The PDK used here is IHP SG13G2 with a modified .lib file: the timing, capacitance and power values were changed, while the .lef, .gds and wire RC files are unchanged. All results below are for the modified .lib, and differ from what the original PDK gives.

**src/rtl/uart_pin_master.sv**
```systemverilog
// Serial command initiator for the uart_mcu pin-register protocol: sends 8N1
// command frames on uart_txd and collects the single read-response byte.
module uart_pin_master #(
  parameter int CLK_HZ      = 50_000_000,
  parameter int BAUD        = 115200,
  parameter int TIMEOUT_CYC = 100_000
) (
  input  logic       sys_clk,
  input  logic       sys_rst,
  input  logic       req_valid,
  output logic       req_ready,
  input  logic       req_wr,
  input  logic [2:0] req_idx,
  input  logic [7:0] req_data,
  output logic       rsp_valid,
  output logic [7:0] rsp_data,
  output logic       rsp_err,
  output logic       busy,
  output logic       uart_txd,
  input  logic       uart_rxd
);

  localparam int BAUD_DIV = CLK_HZ / BAUD;
  localparam int HALF_DIV = BAUD_DIV / 2;
  localparam int BW       = $clog2(BAUD_DIV + 1);
  localparam int TW       = $clog2(TIMEOUT_CYC + 1);

  localparam logic [BW-1:0] BAUD_LAST = BW'(BAUD_DIV - 1);
  localparam logic [BW-1:0] HALF_LAST = BW'(HALF_DIV - 1);
  localparam logic [TW-1:0] TO_LAST   = TW'(TIMEOUT_CYC - 1);

  if (BAUD_DIV < 4) begin : g_bad_baud
    $error("uart_pin_master: CLK_HZ/BAUD must be at least 4");
  end

  typedef enum logic [2:0] {
    S_IDLE,
    S_TX_CMD,
    S_TX_DATA,
    S_RX_HUNT,
    S_RX_START,
    S_RX_DATA,
    S_DONE
  } state_t;

  state_t        state_q;
  logic          req_ready_q;
  logic          rsp_valid_q;
  logic [7:0]    rsp_data_q;
  logic          rsp_err_q;
  logic          txd_q;
  logic          wr_q;
  logic [7:0]    data_q;
  logic [9:0]    tx_shift_q;
  logic [3:0]    bit_cnt_q;
  logic [BW-1:0] baud_cnt_q;
  logic [TW-1:0] to_cnt_q;
  logic [7:0]    rx_shift_q;
  logic          rxd_meta_q;
  logic          rxd_sync_q;

  assign req_ready = req_ready_q;
  assign busy      = ~req_ready_q;
  assign rsp_valid = rsp_valid_q;
  assign rsp_data  = rsp_data_q;
  assign rsp_err   = rsp_err_q;
  assign uart_txd  = txd_q;

  always_ff @(posedge sys_clk or posedge sys_rst) begin
    if (sys_rst) begin
      rxd_meta_q <= 1'b1;
      rxd_sync_q <= 1'b1;
    end else begin
      rxd_meta_q <= uart_rxd;
      rxd_sync_q <= rxd_meta_q;
    end
  end

  always_ff @(posedge sys_clk or posedge sys_rst) begin
    if (sys_rst) begin
      state_q     <= S_IDLE;
      req_ready_q <= 1'b1;
      rsp_valid_q <= 1'b0;
      rsp_data_q  <= '0;
      rsp_err_q   <= 1'b0;
      txd_q       <= 1'b1;
      wr_q        <= 1'b0;
      data_q      <= '0;
      tx_shift_q  <= '0;
      bit_cnt_q   <= '0;
      baud_cnt_q  <= '0;
      to_cnt_q    <= '0;
      rx_shift_q  <= '0;
    end else begin
      rsp_valid_q <= 1'b0;
      case (state_q)
        // A request held valid through the completion cycle is taken on the
        // DONE exit edge, so back-to-back requests lose only one cycle.
        S_IDLE, S_DONE: begin
          if (req_valid) begin
            wr_q        <= req_wr;
            data_q      <= req_data;
            tx_shift_q  <= {1'b1, req_wr, 4'b0000, req_idx, 1'b0};
            bit_cnt_q   <= '0;
            baud_cnt_q  <= BAUD_LAST;
            req_ready_q <= 1'b0;
            state_q     <= S_TX_CMD;
          end else if (state_q == S_DONE) begin
            req_ready_q <= 1'b1;
            state_q     <= S_IDLE;
          end
        end

        S_TX_CMD, S_TX_DATA: begin
          if (baud_cnt_q != BAUD_LAST) begin
            baud_cnt_q <= baud_cnt_q + BW'(1);
          end else begin
            baud_cnt_q <= '0;
            if (bit_cnt_q != 4'd10) begin
              txd_q      <= tx_shift_q[0];
              tx_shift_q <= {1'b0, tx_shift_q[9:1]};
              bit_cnt_q  <= bit_cnt_q + 4'd1;
            end else if (state_q == S_TX_CMD && wr_q) begin
              // Payload start bit goes out on the same tick the command stop bit ends.
              txd_q      <= 1'b0;
              tx_shift_q <= {1'b0, 1'b1, data_q};
              bit_cnt_q  <= 4'd1;
              state_q    <= S_TX_DATA;
            end else if (state_q == S_TX_CMD) begin
              to_cnt_q <= '0;
              state_q  <= S_RX_HUNT;
            end else begin
              rsp_valid_q <= 1'b1;
              rsp_data_q  <= '0;
              rsp_err_q   <= 1'b0;
              state_q     <= S_DONE;
            end
          end
        end

        S_RX_HUNT: begin
          to_cnt_q <= to_cnt_q + TW'(1);
          if (to_cnt_q == TO_LAST) begin
            // Timeout takes priority over a start bit seen on the same edge.
            rsp_valid_q <= 1'b1;
            rsp_data_q  <= '0;
            rsp_err_q   <= 1'b1;
            state_q     <= S_DONE;
          end else if (!rxd_sync_q) begin
            baud_cnt_q <= '0;
            state_q    <= S_RX_START;
          end
        end

        S_RX_START: begin
          if (baud_cnt_q != HALF_LAST) begin
            baud_cnt_q <= baud_cnt_q + BW'(1);
          end else begin
            baud_cnt_q <= '0;
            if (rxd_sync_q) begin
              state_q <= S_RX_HUNT;
            end else begin
              bit_cnt_q <= '0;
              state_q   <= S_RX_DATA;
            end
          end
        end

        S_RX_DATA: begin
          if (baud_cnt_q != BAUD_LAST) begin
            baud_cnt_q <= baud_cnt_q + BW'(1);
          end else begin
            baud_cnt_q <= '0;
            if (bit_cnt_q != 4'd8) begin
              rx_shift_q <= {rxd_sync_q, rx_shift_q[7:1]};
              bit_cnt_q  <= bit_cnt_q + 4'd1;
            end else begin
              rsp_valid_q <= 1'b1;
              rsp_data_q  <= rx_shift_q;
              rsp_err_q   <= ~rxd_sync_q;
              state_q     <= S_DONE;
            end
          end
        end

        default: begin
          req_ready_q <= 1'b1;
          txd_q       <= 1'b1;
          state_q     <= S_IDLE;
        end
      endcase
    end
  end

endmodule

```
**config.mk**
```make
export PLATFORM = ihp-sg13g2
export DESIGN_NAME = uart_pin_master
export DESIGN_NICKNAME = d
export VERILOG_FILES = /design/src/rtl/uart_pin_master.sv
export SDC_FILE = /design/constraint.sdc
export NUM_CORES = 1
export LEC_CHECK = 0
export BUFFER_PORTS_ARGS = -buffer_cell sg13g2_buf_4
export CAP_MARGIN = 15
export CORE_UTILIZATION = 40
export DETAILED_ROUTE_END_ITERATION = 12
export LIB_FILES = /design/modified/sg13g2_stdcell_typ_1p20V_25C.lib
export SLEW_MARGIN = 20
export SYNTH_ARGS = -nofsm -noshare
export SYNTH_HDL_FRONTEND = slang
export SYNTH_SLANG_ARGS = --single-unit
```
**constraint.sdc**
```tcl
create_clock -name sys_clk -period 3.29 [get_ports sys_clk]
set_input_delay 0.1645 -clock sys_clk [delete_from_list [all_inputs] [get_ports sys_clk]]
set_output_delay 0.1645 -clock sys_clk [all_outputs]
set_load 0.005 [all_outputs]
```
**ihp-sg13g2_excerpts/config.mk**
```make
# Excerpt of ihp-sg13g2/config.mk
# The design's config.mk overrides what is set with ?=.
export DONT_USE_CELLS += \
sg13g2_lgcp_1 \
sg13g2_sighold \
sg13g2_slgcp_1 \
sg13g2_dfrbp_2
export MIN_ROUTING_LAYER    ?= Metal2
export MAX_ROUTING_LAYER    ?= Metal5
```
**ihp-sg13g2_excerpts/tech.lef**
```lef
# Excerpt of ihp-sg13g2/lef/sg13g2_tech.lef
LAYER Metal2
  TYPE ROUTING ;
  DIRECTION VERTICAL ;
  PITCH 0.48 ;
  WIDTH 0.20 ;
END Metal2
LAYER Metal3
  TYPE ROUTING ;
  DIRECTION HORIZONTAL ;
  PITCH 0.42 ;
  WIDTH 0.20 ;
END Metal3
LAYER Metal4
  TYPE ROUTING ;
  DIRECTION VERTICAL ;
  PITCH 0.48 ;
  WIDTH 0.20 ;
END Metal4
LAYER Metal5
  TYPE ROUTING ;
  DIRECTION HORIZONTAL ;
  PITCH 0.42 ;
  WIDTH 0.20 ;
END Metal5
# Excerpt of ihp-sg13g2/lef/sg13g2_stdcell.lef
SITE CoreSite
  CLASS CORE ;
  SIZE 0.48 BY 3.78 ;
END CoreSite
```
**ihp-sg13g2_excerpts/setRC.tcl**
```tcl
# Excerpt of ihp-sg13g2/setRC.tcl
# Resistance in kohm and capacitance in pF, per um of wire. Final timing uses extracted values instead.
set_layer_rc -layer Metal2 -resistance 2.53519E-03 -capacitance 1.69121E-04
set_layer_rc -layer Metal3 -resistance 1.54329E-03 -capacitance 1.82832E-04
set_layer_rc -layer Metal4 -resistance 6.31424E-04 -capacitance 1.66454E-04
set_layer_rc -layer Metal5 -resistance 6.84051E-04 -capacitance 8.57431E-05
set_wire_rc -signal -resistance 2.07259E-03 -capacitance 1.73072E-04
set_wire_rc -clock -resistance 2.48603E-03 -capacitance 1.44812E-04
```
**ihp-sg13g2_excerpts/modified/cells.lib**
```liberty
/* Modified .lib (not the original IHP SG13G2 values) */
/* An excerpt, not the whole library; the values are the modified ones that the flow read. Cells:
   for some kinds of gate, the type with the most instances after synthesis of run 1. Some cells of
   the worst setup path after layout of run 1 are included. Delay tables are given for some arcs of
   that path, cut to the rows and columns near its slews and loads. Of an arc's conditions, only
   those that set its delay on the path are kept. The other tables are samples, cut to their first
   index points. Other cells, attributes and tables are omitted. */
/* /design/modified/sg13g2_stdcell_typ_1p20V_25C.lib (modified) */
library (sg13g2_stdcell_typ_1p20V_25C) {
  delay_model : table_lookup;
  capacitive_load_unit (1,pf);
  leakage_power_unit : "1pW";
  time_unit : "1ns";
  voltage_unit : "1V";
  input_threshold_pct_fall : 50;
  input_threshold_pct_rise : 50;
  nom_voltage : 1.2;
  output_threshold_pct_fall : 50;
  output_threshold_pct_rise : 50;
  slew_lower_threshold_pct_fall : 20;
  slew_lower_threshold_pct_rise : 20;
  slew_upper_threshold_pct_fall : 80;
  slew_upper_threshold_pct_rise : 80;
  power_lut_template (POWER_7x7ds1) {
    variable_1 : input_transition_time;
    variable_2 : total_output_net_capacitance;
  }
  lu_table_template (TIMING_DELAY_7x7ds1) {
    variable_1 : input_net_transition;
    variable_2 : total_output_net_capacitance;
  }
  power_lut_template (passive_POWER_7x1ds1) {
    variable_1 : input_transition_time;
  }
  cell (sg13g2_a21o_1) {
    area : 12.7008;
    pin (X) {
      direction : "output";
      function : "((A1*A2)+B1)";
      timing () {
        related_pin : "A2";
        timing_sense : positive_unate;
        timing_type : combinational;
        when : "!B1";
        cell_rise (TIMING_DELAY_7x7ds1) {
          index_1 ("0.0186, 0.0966");
          index_2 ("0.001, 0.0234");
          values ( \
            "0.0533553, 0.0978251", \
            "0.0742839, 0.119021" \
          );
        }
      }
    }
    pin (A1) {
      direction : "input";
      capacitance : 0.00255453;
    }
    pin (A2) {
      direction : "input";
      capacitance : 0.0026389;
    }
    pin (B1) {
      direction : "input";
      capacitance : 0.00247373;
    }
  }
  cell (sg13g2_a21oi_1) {
    area : 9.072;
    cell_leakage_power : 93.8711;
    pin (Y) {
      direction : "output";
      function : "!((A1*A2)+B1)";
    }
    pin (A1) {
      direction : "input";
      capacitance : 0.00283308;
    }
    pin (A2) {
      direction : "input";
      capacitance : 0.00286652;
    }
    pin (B1) {
      direction : "input";
      capacitance : 0.00270559;
    }
  }
  cell (sg13g2_a221oi_1) {
    area : 14.5152;
    pin (Y) {
      direction : "output";
      function : "!((A1*A2)+(B1*B2)+C1)";
      timing () {
        related_pin : "C1";
        timing_sense : negative_unate;
        timing_type : combinational;
        when : "(!A1 * !A2 * B1 * !B2)";
        cell_rise (TIMING_DELAY_7x7ds1) {
          index_1 ("0.0966, 0.174");
          index_2 ("0.0234, 0.039, 0.0648");
          values ( \
            "0.163913, 0.235929, 0.354767", \
            "0.184116, 0.256058, 0.374524" \
          );
        }
      }
    }
    pin (A1) {
      direction : "input";
      capacitance : 0.00278856;
    }
    pin (A2) {
      direction : "input";
      capacitance : 0.00282232;
    }
    pin (B1) {
      direction : "input";
      capacitance : 0.00274906;
    }
    pin (B2) {
      direction : "input";
      capacitance : 0.00283935;
    }
    pin (C1) {
      direction : "input";
      capacitance : 0.00268455;
    }
  }
  cell (sg13g2_and2_1) {
    area : 9.072;
    cell_leakage_power : 101.831;
    pin (X) {
      direction : "output";
      function : "(A*B)";
      timing () {
        related_pin : "A";
        timing_sense : positive_unate;
        timing_type : combinational;
        cell_rise (TIMING_DELAY_7x7ds1) {
          index_1 ("0.0186, 0.0966");
          index_2 ("0.001, 0.0234");
          values ( \
            "0.0404415, 0.0824", \
            "0.0600772, 0.102629" \
          );
        }
      }
    }
    pin (A) {
      direction : "input";
      capacitance : 0.00269511;
    }
    pin (B) {
      direction : "input";
      capacitance : 0.00268829;
    }
  }
  cell (sg13g2_buf_1) {
    area : 7.2576;
    cell_leakage_power : 68.3965;
    pin (X) {
      direction : "output";
      function : "A";
      timing () {
        related_pin : "A";
        timing_sense : positive_unate;
        timing_type : combinational;
        cell_rise (TIMING_DELAY_7x7ds1) {
          index_1 ("0.0186, 0.0966, 0.174, 0.3294, 0.6408, 1.263");
          index_2 ("0.0234, 0.039, 0.0648, 0.108");
          values ( \
            "0.0991709, 0.136646, 0.198504, 0.301833", \
            "0.128336, 0.165872, 0.227633, 0.331121", \
            "0.14687, 0.184335, 0.2462, 0.349549", \
            "0.174325, 0.21172, 0.273305, 0.376533", \
            "0.214147, 0.251221, 0.312728, 0.415572", \
            "0.271048, 0.308055, 0.369071, 0.472054" \
          );
        }
      }
    }
    pin (A) {
      direction : "input";
      capacitance : 0.00228602;
    }
  }
  cell (sg13g2_dfrbpq_1) {
    area : 48.9888;
    cell_leakage_power : 673.881;
    pin (Q) {
      direction : "output";
      function : "IQ";
      timing () {
        related_pin : "CLK";
        timing_sense : non_unate;
        timing_type : rising_edge;
        cell_rise (TIMING_DELAY_7x7ds1) {
          index_1 ("0.0186, 0.0966");
          index_2 ("0.001, 0.0234, 0.039");
          values ( \
            "0.0797191, 0.112994, 0.135085", \
            "0.0988803, 0.132448, 0.154598" \
          );
        }
      }
    }
    pin (CLK) {
      direction : "input";
      capacitance : 0.00354519;
      internal_power () {
        rise_power (passive_POWER_7x1ds1) {
          index_1 ("0.0186, 0.0966, 0.174");
          values ( \
            "0.00839557, 0.00810198, 0.00812204" \
          );
        }
      }
    }
    pin (D) {
      direction : "input";
      capacitance : 0.00181711;
    }
    pin (RESET_B) {
      direction : "input";
      capacitance : 0.00651092;
    }
    ff (IQ,IQN) {
      clear : "RESET_B'";
      clocked_on : "CLK";
      next_state : "D";
    }
  }
  cell (sg13g2_inv_1) {
    area : 5.4432;
    cell_leakage_power : 79.384;
    pin (Y) {
      direction : "output";
      function : "!(A)";
      timing () {
        related_pin : "A";
        timing_sense : negative_unate;
        timing_type : combinational;
        cell_rise (TIMING_DELAY_7x7ds1) {
          index_1 ("0.0186, 0.0966");
          index_2 ("0.001, 0.0234, 0.039");
          values ( \
            "0.0156292, 0.0645216, 0.0973841", \
            "0.0302734, 0.096808, 0.13098" \
          );
        }
      }
    }
    pin (A) {
      direction : "input";
      capacitance : 0.00341227;
    }
  }
  cell (sg13g2_mux2_1) {
    area : 18.144;
    cell_leakage_power : 278.363;
    pin (X) {
      direction : "output";
      function : "(!S*A0)+(S*A1)";
      timing () {
        related_pin : "S";
        timing_sense : negative_unate;
        timing_type : combinational;
        when : "(A0 * !A1)";
        cell_fall (TIMING_DELAY_7x7ds1) {
          index_1 ("0.0186, 0.0966, 0.174");
          index_2 ("0.001, 0.0234");
          values ( \
            "0.11643, 0.171935", \
            "0.144473, 0.199917", \
            "0.162343, 0.217689" \
          );
        }
      }
      internal_power () {
        related_pin : "S";
        rise_power (POWER_7x7ds1) {
          index_1 ("0.0186, 0.0966");
          index_2 ("0.001, 0.0234, 0.039");
          values ( \
            "0.00925831, 0.00964652, 0.00967457", \
            "0.00916514, 0.00953366, 0.00959323" \
          );
        }
      }
    }
    pin (A0) {
      direction : "input";
      capacitance : 0.00305861;
    }
    pin (A1) {
      direction : "input";
      capacitance : 0.00317307;
    }
    pin (S) {
      direction : "input";
      capacitance : 0.00555534;
    }
  }
  cell (sg13g2_nand3_1) {
    area : 9.072;
    cell_leakage_power : 69.7478;
    pin (Y) {
      direction : "output";
      function : "!(A*B*C)";
    }
    pin (A) {
      direction : "input";
      capacitance : 0.00357091;
    }
    pin (B) {
      direction : "input";
      capacitance : 0.00373177;
    }
    pin (C) {
      direction : "input";
      capacitance : 0.00369417;
    }
  }
  cell (sg13g2_nand4_1) {
    area : 10.8864;
    pin (Y) {
      direction : "output";
      function : "!(A*B*C*D)";
      timing () {
        related_pin : "A";
        timing_sense : negative_unate;
        timing_type : combinational;
        cell_fall (TIMING_DELAY_7x7ds1) {
          index_1 ("0.0186, 0.0966");
          index_2 ("0.001, 0.0234");
          values ( \
            "0.0399995, 0.165347", \
            "0.0582987, 0.188651" \
          );
        }
      }
    }
    pin (A) {
      direction : "input";
      capacitance : 0.00356008;
    }
    pin (B) {
      direction : "input";
      capacitance : 0.00373282;
    }
    pin (C) {
      direction : "input";
      capacitance : 0.00375605;
    }
    pin (D) {
      direction : "input";
      capacitance : 0.00371918;
    }
  }
  cell (sg13g2_nor2_1) {
    area : 7.2576;
    cell_leakage_power : 61.3634;
    pin (Y) {
      direction : "output";
      function : "!(A+B)";
      timing () {
        related_pin : "A";
        timing_sense : negative_unate;
        timing_type : combinational;
        cell_rise (TIMING_DELAY_7x7ds1) {
          index_1 ("0.0186, 0.0966, 0.174");
          index_2 ("0.001, 0.0234, 0.039");
          values ( \
            "0.0264272, 0.108938, 0.165498", \
            "0.0413347, 0.128545, 0.185296", \
            "0.0494348, 0.145653, 0.203128" \
          );
        }
      }
    }
    pin (A) {
      direction : "input";
      capacitance : 0.00328393;
    }
    pin (B) {
      direction : "input";
      capacitance : 0.00315258;
    }
  }
  cell (sg13g2_o21ai_1) {
    area : 9.072;
    cell_leakage_power : 74.7176;
    pin (Y) {
      direction : "output";
      function : "!((A1+A2)*B1)";
      timing () {
        related_pin : "A1";
        timing_sense : negative_unate;
        timing_type : combinational;
        cell_rise (TIMING_DELAY_7x7ds1) {
          index_1 ("0.0186, 0.0966");
          index_2 ("0.001, 0.0234");
          values ( \
            "0.0494627, 0.165484", \
            "0.0705577, 0.189464" \
          );
        }
      }
      internal_power () {
        related_pin : "B1";
        rise_power (POWER_7x7ds1) {
          index_1 ("0.0186, 0.0966");
          index_2 ("0.001, 0.0234, 0.039");
          values ( \
            "0.00117378, 0.00152972, 0.00152444", \
            "0.00106748, 0.00136613, 0.00139314" \
          );
        }
      }
    }
    pin (A1) {
      direction : "input";
      capacitance : 0.00421444;
    }
    pin (A2) {
      direction : "input";
      capacitance : 0.00417575;
    }
    pin (B1) {
      direction : "input";
      capacitance : 0.00401204;
    }
  }
  cell (sg13g2_or2_1) {
    area : 9.072;
    cell_leakage_power : 83.8734;
    pin (X) {
      direction : "output";
      function : "(A+B)";
    }
    pin (A) {
      direction : "input";
      capacitance : 0.00222187;
    }
    pin (B) {
      direction : "input";
      capacitance : 0.00206741;
    }
  }
  cell (sg13g2_or3_1) {
    area : 12.7008;
    pin (X) {
      direction : "output";
      function : "(A+B+C)";
      timing () {
        related_pin : "A";
        timing_sense : positive_unate;
        timing_type : combinational;
        cell_rise (TIMING_DELAY_7x7ds1) {
          index_1 ("0.0966, 0.174, 0.3294");
          index_2 ("0.001, 0.0234");
          values ( \
            "0.0917345, 0.150925", \
            "0.115918, 0.176058", \
            "0.15142, 0.213798" \
          );
        }
      }
    }
    pin (A) {
      direction : "input";
      capacitance : 0.00233481;
    }
    pin (B) {
      direction : "input";
      capacitance : 0.00227487;
    }
    pin (C) {
      direction : "input";
      capacitance : 0.00216277;
    }
  }
  cell (sg13g2_xor2_1) {
    area : 14.5152;
    cell_leakage_power : 110.89;
    pin (X) {
      direction : "output";
      function : "(A^B)";
      timing () {
        related_pin : "A";
        timing_sense : non_unate;
        timing_type : combinational;
        cell_rise (TIMING_DELAY_7x7ds1) {
          index_1 ("0.0186, 0.0966, 0.174");
          index_2 ("0.001, 0.0234");
          values ( \
            "0.0534408, 0.173507", \
            "0.079479, 0.203628", \
            "0.0954135, 0.228983" \
          );
        }
      }
    }
    pin (A) {
      direction : "input";
      capacitance : 0.00545801;
    }
    pin (B) {
      direction : "input";
      capacitance : 0.00487883;
    }
  }
}
```
The following results are with the modified .lib, not the original.
# ---- Cells and area after synthesis of run 1, for the excerpt's cell types
# cell_type n total_area_um2
set synth_cell_usage {}
lappend synth_cell_usage {dfrbpq_1 74 3625.2}
lappend synth_cell_usage {o21ai_1 43 390.1}
lappend synth_cell_usage {mux2_1 39 707.6}
lappend synth_cell_usage {nand3_1 30 272.2}
lappend synth_cell_usage {nor2_1 30 217.7}
lappend synth_cell_usage {inv_1 29 157.9}
lappend synth_cell_usage {a21oi_1 17 154.2}
lappend synth_cell_usage {a21o_1 13 165.1}
lappend synth_cell_usage {and2_1 13 117.9}
lappend synth_cell_usage {nand4_1 12 130.6}
lappend synth_cell_usage {buf_1 12 87.1}
lappend synth_cell_usage {xor2_1 7 101.6}
lappend synth_cell_usage {or2_1 5 45.4}
lappend synth_cell_usage {a221oi_1 2 29.0}
lappend synth_cell_usage {or3_1 2 25.4}
lappend synth_cell_usage {{other types (23)} 117 1326.1}
lappend synth_cell_usage {{all cells} 445 7553.2}

# ---- Cell delays on the worst setup path of the routed design of run 1
# With extracted wires. A load is pins plus wire; the timer also models wire resistance, so a delay can differ from the table's value at that load.
dict set report layout_launch {
  path_kind {register to register}
  launch_clock_arrival_ns 0.2816
}
# cell_type arc edge_in_out input_wire_delay_ns input_transition_ns fanout load_pF cell_delay_ns t_out_ns
set layout_path_arcs {}
lappend layout_path_arcs {dfrbpq_1 {CLK -> Q} {rise -> rise} 0.0000 0.0302 5 0.0226 0.1144 0.3961}
lappend layout_path_arcs {buf_1 {A -> X} {rise -> rise} 0.0003 0.0502 5 0.0259 0.1168 0.5132}
lappend layout_path_arcs {buf_1 {A -> X} {rise -> rise} 0.0003 0.0960 6 0.0279 0.1387 0.6522}
lappend layout_path_arcs {or3_1 {A -> X} {rise -> rise} 0.0004 0.1030 2 0.0117 0.1219 0.7745}
lappend layout_path_arcs {a21o_1 {A2 -> X} {rise -> rise} 0.0001 0.0507 2 0.0109 0.0816 0.8563}
lappend layout_path_arcs {nand4_1 {A -> Y} {rise -> fall} 0.0001 0.0360 2 0.0130 0.1117 0.9680}
lappend layout_path_arcs {a221oi_1 {C1 -> Y} {fall -> rise} 0.0001 0.1209 8 0.0493 0.2886 1.2568}
lappend layout_path_arcs {buf_1 {A -> X} {rise -> rise} 0.0015 0.4148 8 0.0417 0.2287 1.4870}
lappend layout_path_arcs {mux2_1 {S -> X} {rise -> fall} 0.0004 0.1515 1 0.0034 0.1632 1.6506}
dict set report layout_capture {
  t_arrival_ns 1.6506
  required_time_ns 3.5112
  slack_ns 1.8606
}

The following results are with the modified .lib, not the original.
==> impl_metrics.py, run 1 <==
metrics = {
    "worst_setup_path": {
        "crit_chain": "buf_1 > buf_1 > or3_1 > a21o_1 > nand4_1 > a221oi_1 > buf_1 > mux2_1",
        "startpoint_type": "register",
        "worstPathRequired_ps": 3510,
        "end_kind": "register",
        "slowest_delay_ps": 290,
        "critPathKind": "register to register",
        "crit_path_frequent_cell": "buf_1",
        "critPathSlowestCell": "a221oi_1",
        "arrival_ps": 1650,
        "rrSetupSlack_ps": 1860,
        "cp_max_fo": 8,
    },
    "placement": {
        "portBuffers": 28,
        "place_area_um2": 7784,
        "gp_congestion": 0.4955,
        "hpwl_um": 9353,
    },
    "timing": {
        "grt_setup_unrepaired": "false",
        "setup_tns_ps": 0,
        "clock_skew_ps": 4.401,
        "drv_fanout": 1,
        "fin_crit_sh_pct": 43.45,
        "worstMarginPinSlew_ps": 414.8,
        "drv_slew": 0,
        "fmax_ghz": 0.6996,
        "hold_viol": 0,
        "finalSetupViolations": 0,
        "whs_ps": 32.49,
        "period_minus_slack_ps": 1429,
        "max_slew_margin_pct": 83.46,
    },
    "cells_and_area": {
        "stdcell_area_um2": 8312,
        "fin_nets": 512,
        "diodes": 0,
        "register_area_um2": 3625,
        "synthToLayoutAreaGrowth_pct": 10.04,
        "fillers": 1048,
        "multiInputGateArea_um2": 3369,
        "drive_gt1_share_pct": 13.00,
    },
    "synthesis": {
        "synth_xor_area_share_pct": 1.922,
        "synth_compound_gate_area_share_pct": 10.49,
        "syn-num-nets": 461,
        "synth_simple_gate_area_share_pct": 22.82,
        "synth_area_um2": 7553,
        "ys_seq_area_share_pct": 48.00,
        "synth_comb_area_leader": "simple AND/OR/NAND/NOR gates",
        "yosys-top-cells-area": "dfrbpq_1, mux2_1, o21ai_1",
        "synth_top_cell_by_area": "dfrbpq_1",
        "synth_top_area_share_pct": 48.00,
        "synth_cells": 445,
        "synthFlopType": "dfrbpq_1",
        "synth-seq-cells": 74,
        "synth.avg_cell_area_um2": 16.97,
        "synth_cell_type_count": 38,
        "yosysWarnings": 1,
        "synthMuxAreaShare_pct": 9.368,
    },
    "grt": {
        "antenna_found_initial": 0,
        "grt_pass1_vias": 3348,
        "grt_pass1_wl_um": 20080,
        "grt_max_degree": 17,
        "gr-usage-all-layers_pct": 5.877,
        "grt_overflow": 0,
    },
    "routing": {
        "vias": 3265,
        "drc": 0,
        "viasPerCell": 6.530,
        "wl_per_cell_um": 24.46,
        "drt-initial-drc-count": 197,
        "wirelength_um": 12230,
        "dr.pass1.iters": 4,
        "ant_nets": 0,
    },
    "clock_network": {
        "cts_buffers": 17,
        "postCtsResizedCells": 0,
        "clk_pin_slew_ps": 30,
        "cts_sinks": 74,
        "clockRootBuffer": "buf_4",
        "insertion_delay_ps": 280,
        "clock_path_buffers": 2,
        "postCtsSetupBuffers": 0,
        "htreeDepth": 4,
        "cts_tree": "built",
    },
    "floorplanning": {
        "die_h_um": 172.4,
        "fp-row-count": 35,
        "io_pins": 29,
        "dieArea_um2": 29730,
        "start_util_pct": 41.73,
        "die-width_um": 172.4,
        "n_tap_cell": 0,
        "coreArea_um2": 18100,
    },
    "pwr": {
        "clkPwrFrac_pct": 36.1,
        "seq_power_share_pct": 62.2,
        "ir_drop_uv": 2364,
        "power_frac_comb_pct": 1.7,
        "p_int_mw": 1.171,
        "power.switching_uw": 285.5,
        "p_leak_nw": 523.6,
        "p_per_area_nw_per_um2": 175.3,
        "switching_share_pct": 19.60,
    },
    "run_status": {
        "violations": "fanout limit",
        "outcome": "finished with violations",
    },
    "run": {
        "maxCapViolCount": 0,
    },
    "worst_hold_path": {
        "min_path_type": "input pin to register",
    },
}
metal layers:
layer | vias up | global-route usage [%] | routed length [um]
Metal5 | - | 0 | 0
Metal4 | 0 | 0.1994 | 444
Metal3 | 75 | 9.772 | 5616
Metal2 | 1493 | 13.97 | 6172
Metal1 | 1697 | - | -
cells in the mapped netlist (5+ instances only):
library cell,instances
nor3_1,8
a21o_1,13
mux2_1,39
nand2_1,26
buf_8,6
xor2_1,7
nand4_1,12
and2_1,13
nor4_1,9
buf_4,5
nand3_1,30
nand2b_1,15
or2_1,5
nor2b_1,10
o21ai_1,43
buf_2,6
inv_1,29
a21oi_1,17
dfrbpq_1,74
nor2_1,30
buf_1,12
a22oi_1,5
worst paths after layout:
check | endpoint | start | cells after the start
hold / removal | data_q[5] | req_data[5] | 2
setup / recovery | tx_shift_q[8] | state_q[1] | 8
max in group asynchronous | baud_cnt_q[5] | sys_rst | 5
hold reg to reg | rxd_sync_q | rxd_meta_q | 0
min in group asynchronous | rsp_data[6] | sys_rst | 2
setup reg to reg | tx_shift_q[8] | state_q[1] | 8
metrics by stage:
stage | power [mW] | instances | util [%] | setup slack (ps)
2_1_floorplan | 0.9263 | 445 | - | 1881
3_3_place_gp | 0.9367 | 474 | 43.01 | 1946
3_5_place_dp | 0.9373 | 474 | 43.01 | 1888
4_1_cts | 1.471 | 498 | 45.74 | 1877
5_1_grt | 1.515 | 500 | 45.92 | 1747
6_report | 1.457 | 500 | 45.92 | 1861
layout make-up:
type | instances | share of cell area, %
clock buffers | 23 | 5.763
inverters | 29 | 1.899
multi-input cells | 312 | 40.54
flip-flops and latches | 74 | 43.61
repair buffers | 62 | 8.186
power groups by stage:
stage | logic (mW) | clock network (mW) | registers, mW
2_1_floorplan | 0.0115 | 0 | 0.915
3_3_place_gp | 0.0231 | 0 | 0.914
3_5_place_dp | 0.0237 | 0 | 0.914
4_1_cts | 0.0242 | 0.542 | 0.906
5_1_grt | 0.0273 | 0.582 | 0.905
6_report | 0.0246 | 0.526 | 0.906
cell families after synthesis:
group,count (synthesis)
AND/OR/NAND/NOR,183
AO/OA/AOI/OAI,80
XOR/XNOR,10
multiplexers,39
buffers and inverters,59
flip-flops,74
layout by cell type, fill, tap and decap left out, drive strengths merged, types with 5 or more instances in the layout:
master  Yosys  layout
nand4      12      12
a21o       13      13
dfrbpq     74      74
mux2       39      39
nor3        9       9
nor2       34      34
nor2b      11      11
a22oi       5       5
nand3      30      30
nor4       12      12
nand2b     17      17
and2       13      13
nand2      26      26
o21ai      43      43
or2         6       6
a21oi      17      17
inv        29      29
buf        30      82
xor2        7       7
flip-flops by register name (all words and copies together) (netlist names):
name and count:
baud_cnt_q 9, bit_cnt_q 4, data_q 8, req_ready 1
rsp_data 8, rsp_err 1, rsp_valid 1, rx_shift_q 8
rxd_meta_q 1, rxd_sync_q 1, state_q 3, to_cnt_q 17
tx_shift_q 10, uart_txd 1, wr_q 1
timing repair:
action                                  4_1_cts  5_1_grt
endpoints found under the setup margin        0        0
hold buffers                                  1        2
hold endpoints to repair                      1        2
critical path, delay by kind of cell (launching register included):
family	cells	cell delay (ps)
AO/OA/AOI/OAI	2	370
buffers and inverters	3	490
flip-flops	1	110
multiplexers	1	160
AND/OR/NAND/NOR	2	230
Note: power is estimated with default switching activity, not from simulation.
==> run 2: changes to the inputs <==
ABC_AREA = 1   (was not set)
clock period = 1.3 ns   (was 3.29 ns; I/O delays follow)
The following results are with the modified .lib, not the original.
==> run 2 against run 1 <==
  * The flow still finishes with violations (fanout limit)
  * Global-route usage hardly changed
  * Utilization is 2.3 points higher
  * Wire length is 5.3% lower
  * Die area is 6.8% lower
  * Combinational power grew to 6.4 times the previous value
  * Non-clock buffer count is 8 higher
  * First-iteration DRC count is 18% lower
  * Critical path depth is 3 higher
  * Largest cell class unchanged
==> impl_metrics.py, run 2 <==
metrics = {
    "grt": {
        "gr-usage-metal4_pct": 0,
        "grt_pass1_wl_um": 19040,
        "grt_pass1_vias": 3244,
        "use_metal2_pct": 14.73,
        "grt_overflow": 0,
        "metal3_usage_pct": 9.539,
        "busiest_layer": "Metal2",
        "grt_max_degree": 17,
        "gr-usage-all-layers_pct": 5.921,
        "antenna_found_initial": 0,
    },
    "routing": {
        "dr.pass1.iters": 4,
        "vias": 3231,
        "ant_nets": 0,
        "drc": 0,
        "drt-initial-drc-count": 162,
        "viasPerCell": 5.918,
        "wl_per_cell_um": 21.21,
        "wirelength_um": 11580,
    },
    "clock_network": {
        "postCtsSetupBuffers": 0,
        "insertion_delay_ps": 290,
        "htreeDepth": 4,
        "postCtsHoldBufs": 15,
        "clock_path_buffers": 2,
        "clockRootBuffer": "buf_4",
        "cts_sinks": 74,
        "postCtsResizedCells": 0,
        "clk_pin_slew_ps": 30,
        "cts_buffers": 17,
        "cts_tree": "built",
    },
    "worst_hold_path": {
        "hp-start": "rxd_meta_q",
        "hold_depth": 0,
        "min_path_type": "register to register",
        "worst_hold_path.endpoint": "rxd_sync_q",
    },
    "cells_and_area": {
        "largest_reg_flops": 17,
        "synthToLayoutAreaGrowth_pct": 17.45,
        "reg_top3": "to_cnt_q x17, tx_shift_q x10, baud_cnt_q x9",
        "multiInputGateArea_um2": 2687,
        "fin_cells": 546,
        "diodes": 0,
        "fin_nets": 558,
        "drive_gt1_share_pct": 16.12,
        "register_area_um2": 3625,
        "stdcell_area_um2": 8121,
        "final_cell_mix": "inv_1, dfrbpq_1, nand2_1, nor2_1, buf_4",
        "fillers": 991,
        "mostFrequentLayoutCell": "inv_1",
        "top_register": "to_cnt_q",
    },
    "floorplanning": {
        "fp-row-count": 34,
        "dieArea_um2": 27720,
        "die_h_um": 166.5,
        "io_pins": 29,
        "n_tap_cell": 0,
        "coreArea_um2": 16840,
        "die-width_um": 166.5,
        "start_util_pct": 41.06,
    },
    "synthesis": {
        "synth_simple_gate_area_share_pct": 25.38,
        "yosys-top-cells-area": "dfrbpq_1, nand2_1, nor2_1",
        "synth_comb_area_leader": "simple AND/OR/NAND/NOR gates",
        "synth_compound_gate_area_share_pct": 10.91,
        "synth_top_cell_by_area": "dfrbpq_1",
        "synth.avg_cell_area_um2": 15.06,
        "synth_area_um2": 6915,
        "synthFlopType": "dfrbpq_1",
        "synth_cell_type_count": 27,
        "synth_cells": 459,
        "syn-num-nets": 475,
        "synth-seq-cells": 74,
        "synthMuxAreaShare_pct": 2.362,
        "yosysWarnings": 1,
        "synth_xor_area_share_pct": 0.2099,
        "synth_top_area_share_pct": 52.43,
        "yosysMostFrequentCell": "inv_1",
        "ys_seq_area_share_pct": 52.43,
        "ys_top_cells_by_count": "inv_1, dfrbpq_1, nand2_1",
    },
    "pwr": {
        "p_leak_nw": 467.3,
        "finalPower_mw": 3.873,
        "ir_drop_uv": 3868,
        "p_per_area_nw_per_um2": 476.8,
    },
    "timing": {
        "fmax_ghz": 1.055,
        "setup_tns_ps": 0,
        "fin_crit_sh_pct": 72.93,
        "drv_fanout": 1,
        "clock_skew_ps": 11.60,
        "grt_setup_unrepaired": "false",
        "period_minus_slack_ps": 948.0,
        "max_slew_margin_pct": 89.68,
        "hold_viol": 0,
        "worstMarginPinSlew_ps": 258.7,
        "finalSetupViolations": 0,
        "drv_slew": 0,
    },
    "worst_setup_path": {
        "cp_max_fo": 8,
        "rrSetupSlack_ps": 350,
        "critPathKind": "register to register",
        "r2r_end": "to_cnt_q[14]",
        "worstPathRequired_ps": 1530,
        "rr_worst_depth": 11,
        "r2r-start": "state_q[1]",
        "arrival_ps": 1180,
        "end_kind": "register",
        "startpoint_type": "register",
        "worstSetupStartpoint": "state_q[1]",
    },
    "placement": {
        "place_inst": 508,
        "place_area_um2": 7397,
        "gp_congestion": 0.4649,
        "hpwl_um": 8926,
        "portBuffers": 28,
    },
    "run_status": {
        "outcome": "finished with violations",
        "violations": "fanout limit",
    },
    "run": {
        "maxCapViolCount": 0,
    },
}
==> run 2: worst max-delay path, stage by stage, from the launching register on <==
cell and delay, ps:
dfrbpq_1 140, inv_4 40, nor2_2 50, inv_2 30
nand2_2 50, inv_1 60, nand2_1 60, nand2_2 60
nor2_1 140, buf_1 170, nor2_1 40, nor2b_1 40
==> run 2: power by group <==
part / internal (mW) / switching (mW)
Sequential: 2.36 / 0.0143
Combinational: 0.0601 / 0.0971
Clock: 0.653 / 0.691
Total: 3.07 / 0.803
==> run 2: cell type report <==
cell class / instances / share of cell area, %
Clock buffer: 23 / 5.898
Inverter: 83 / 5.876
Multi-Input combinational cell: 296 / 33.09
Sequential cell: 74 / 44.64
Timing Repair Buffer: 70 / 10.50
==> run 2: worst max path at each step <==
stage                          to  slack [ps]  cells after the start
floorplan           baud_cnt_q[0]         560                      1
global placement      rsp_data[6]         360                      9
detailed placement   to_cnt_q[14]         350                     11
CTS                  to_cnt_q[14]         340                     11
global route        tx_shift_q[9]         230                     11
finish               to_cnt_q[14]         350                     11
==> run 2: per-layer routing <==
layer | vias up | routed length (um)
Metal5 | - | 22
Metal4 | 5 | 307
Metal3 | 68 | 5126
Metal2 | 1440 | 6125
Metal1 | 1718 | -
==> run 2: cell families after synthesis <==
group / count (synthesis)
AO/OA/AOI/OAI: 78
multiplexers: 9
buffers and inverters: 89
XOR/XNOR: 1
flip-flops: 74
AND/OR/NAND/NOR: 208
==> run 2: through the flow <==
stage | hold slack [ps] | utilization [%] | worst slack (ps)
after global routing | 100.1 | 48.22 | 226.6
after global placement | 94.13 | 43.92 | 364.1
after floorplan | 92.97 | - | 559.6
final | 98.41 | 48.22 | 352.0
after detailed placement | 95.23 | 43.92 | 345.4
after CTS | 99.06 | 48.22 | 340.7
==> run 3: changes to the inputs <==
clock period = 0.8 ns   (was 1.3 ns; I/O delays follow)
The following results are with the modified .lib, not the original.
==> run 3 against run 2 <==
  * The run ends with fanout limit, setup timing unresolved
  * Wire length rose by 2.8%
  * Via count up 1.8%
  * Hold slack about the same
==> impl_metrics.py, run 3 (synthesized netlist as in run 2, its figures left out) <==
metrics = {
    "grt": {
        "grt_pass1_wl_um": 19420,
        "grt_max_degree": 17,
        "antenna_found_initial": 0,
        "gr-usage-all-layers_pct": 5.999,
        "grt_overflow": 0,
        "grt_pass1_vias": 3363,
    },
    "routing": {
        "wl_metal2_um": 6453,
        "wl_per_cell_um": 20.28,
        "vias": 3290,
        "wl_metal4_um": 294,
        "wirelength_um": 11910,
        "metal3_length_um": 5159,
        "dr.pass1.iters": 4,
        "drc": 0,
        "drt-initial-drc-count": 198,
        "viasPerCell": 5.605,
        "ant_nets": 0,
    },
    "floorplanning": {
        "die-width_um": 166.5,
        "coreArea_um2": 16840,
        "fp-row-count": 34,
        "dieArea_um2": 27720,
        "start_util_pct": 41.06,
        "n_tap_cell": 0,
        "die_h_um": 166.5,
        "io_pins": 29,
    },
    "placement": {
        "gp_congestion": 0.4650,
        "hpwl_um": 9068,
        "portBuffers": 28,
        "dp_worst_setup_slack_ps": -17.69,
    },
    "timing": {
        "worst_slack_ps": -20.81,
        "drv_fanout": 1,
        "hold_viol": 0,
        "fin_crit_sh_pct": 102.6,
        "drv_slew": 0,
        "worstMarginPinSlew_ps": 227.9,
        "clock_skew_ps": 2.831,
        "max_slew_margin_pct": 90.91,
        "whs_ps": 98.53,
        "fmax_ghz": 1.218,
        "period_minus_slack_ps": 820.8,
        "finalSetupViolations": 2,
        "setup_tns_ps": -28.50,
        "grt_setup_unrepaired": "true",
    },
    "cells_and_area": {
        "largest_reg_flops": 17,
        "final_cell_mix": "inv_1, dfrbpq_1, nor2_1, nand2_1, buf_1",
        "reg_top3": "to_cnt_q x17, tx_shift_q x10, baud_cnt_q x9",
        "diodes": 0,
        "synthToLayoutAreaGrowth_pct": 25.16,
        "top_register": "to_cnt_q",
        "mostFrequentLayoutCell": "inv_1",
        "fin_nets": 599,
        "drive_gt1_share_pct": 22.83,
    },
    "worst_setup_path": {
        "cp_max_fo": 4,
        "critPathKind": "register to register",
        "end_kind": "register",
        "worstPathRequired_ps": 1030,
        "startpoint_type": "register",
        "arrival_ps": 1050,
    },
    "clock_network": {
        "cts_tree": "built",
        "cts_buffers": 17,
        "htreeDepth": 4,
        "clk_pin_slew_ps": 30,
        "clockRootBuffer": "buf_4",
        "insertion_delay_ps": 290,
        "cts_sinks": 74,
        "clock_path_buffers": 2,
    },
    "run": {
        "maxCapViolCount": 0,
    },
    "run_status": {
        "outcome": "finished with violations",
        "violations": "fanout limit, setup timing",
    },
    "pwr": {
        "p_per_area_nw_per_um2": 728.5,
        "p_leak_nw": 444.3,
        "ir_drop_uv": 13290,
    },
    "worst_hold_path": {
        "min_path_type": "register to register",
    },
}
[run 3: worst paths after layout]
| kind | depth (start not counted) | slack, ps | start | endpoint |
|---|---|---|---|---|
| setup / recovery | 11 | -20 | baud_cnt_q[6] | to_cnt_q[14] |
| hold / removal | 0 | 100 | rxd_meta_q | rxd_sync_q |
| setup reg to reg | 11 | -20 | baud_cnt_q[6] | to_cnt_q[14] |
| hold reg to reg | 0 | 100 | rxd_meta_q | rxd_sync_q |
| max in group asynchronous | 4 | 290 | sys_rst | data_q[5] |
| min in group asynchronous | 3 | 260 | sys_rst | tx_shift_q[0] |
[run 3: metrics by stage]
stage | util [%] | power (mW) | instance area, um2 | instances
floorplan | - | 4.018 | 6916 | 459
global placement | 46.01 | 4.117 | 7749 | 542
detailed placement | 46.01 | 4.119 | 7749 | 542
global route | 51.39 | 6.559 | 8655 | 587
CTS | 50.65 | 6.365 | 8529 | 581
finish | 51.39 | 6.305 | 8655 | 587
[run 3: worst max-delay path, stage by stage (launching register included)]
cell and delay, ps:
dfrbpq_2 100, inv_4 20, nand2_2 30, nor2_2 30
nand3_1 90, buf_1 90, nand2_2 40, nand3_1 100
nor3_2 110, buf_1 90, nor2_1 20, nor2b_1 40
[run 3: repair_timing]
item | CTS | global route
hold buffers | 15 | 0
pin swaps | 2 | 4
hold endpoints to repair | 18 | 0
gates resized for setup | 14 | 21
setup buffers | 1 | 6
endpoints found under the setup margin | 11 | 47
[run 3: layout make-up]
class / instances / area, um2
Timing Repair Buffer: 111 / 1265
Fill cell: 973 / 8187
Clock buffer: 23 / 479.0
Inverter: 83 / 484.4
Multi-Input combinational cell: 296 / 2794
Sequential cell: 74 / 3632
[run 3: routing by layer]
| layer | vias up | global-route usage (%) | part of all wire, % |
|---|---|---|---|
| Metal4 | 0 | 0 | 2.5 |
| Metal3 | 57 | 9.427 | 43 |
| Metal5 | - | 0 | 0 |
| Metal1 | 1807 | - | - |
| Metal2 | 1426 | 15.24 | 54 |
[run 3: power by group]
group	switching [mW]	internal, mW	total (mW)
clock	1.12	1.06	2.19
combinational	0.162	0.106	0.267
sequential	0.0229	3.83	3.85
total	1.31	5.00	6.31
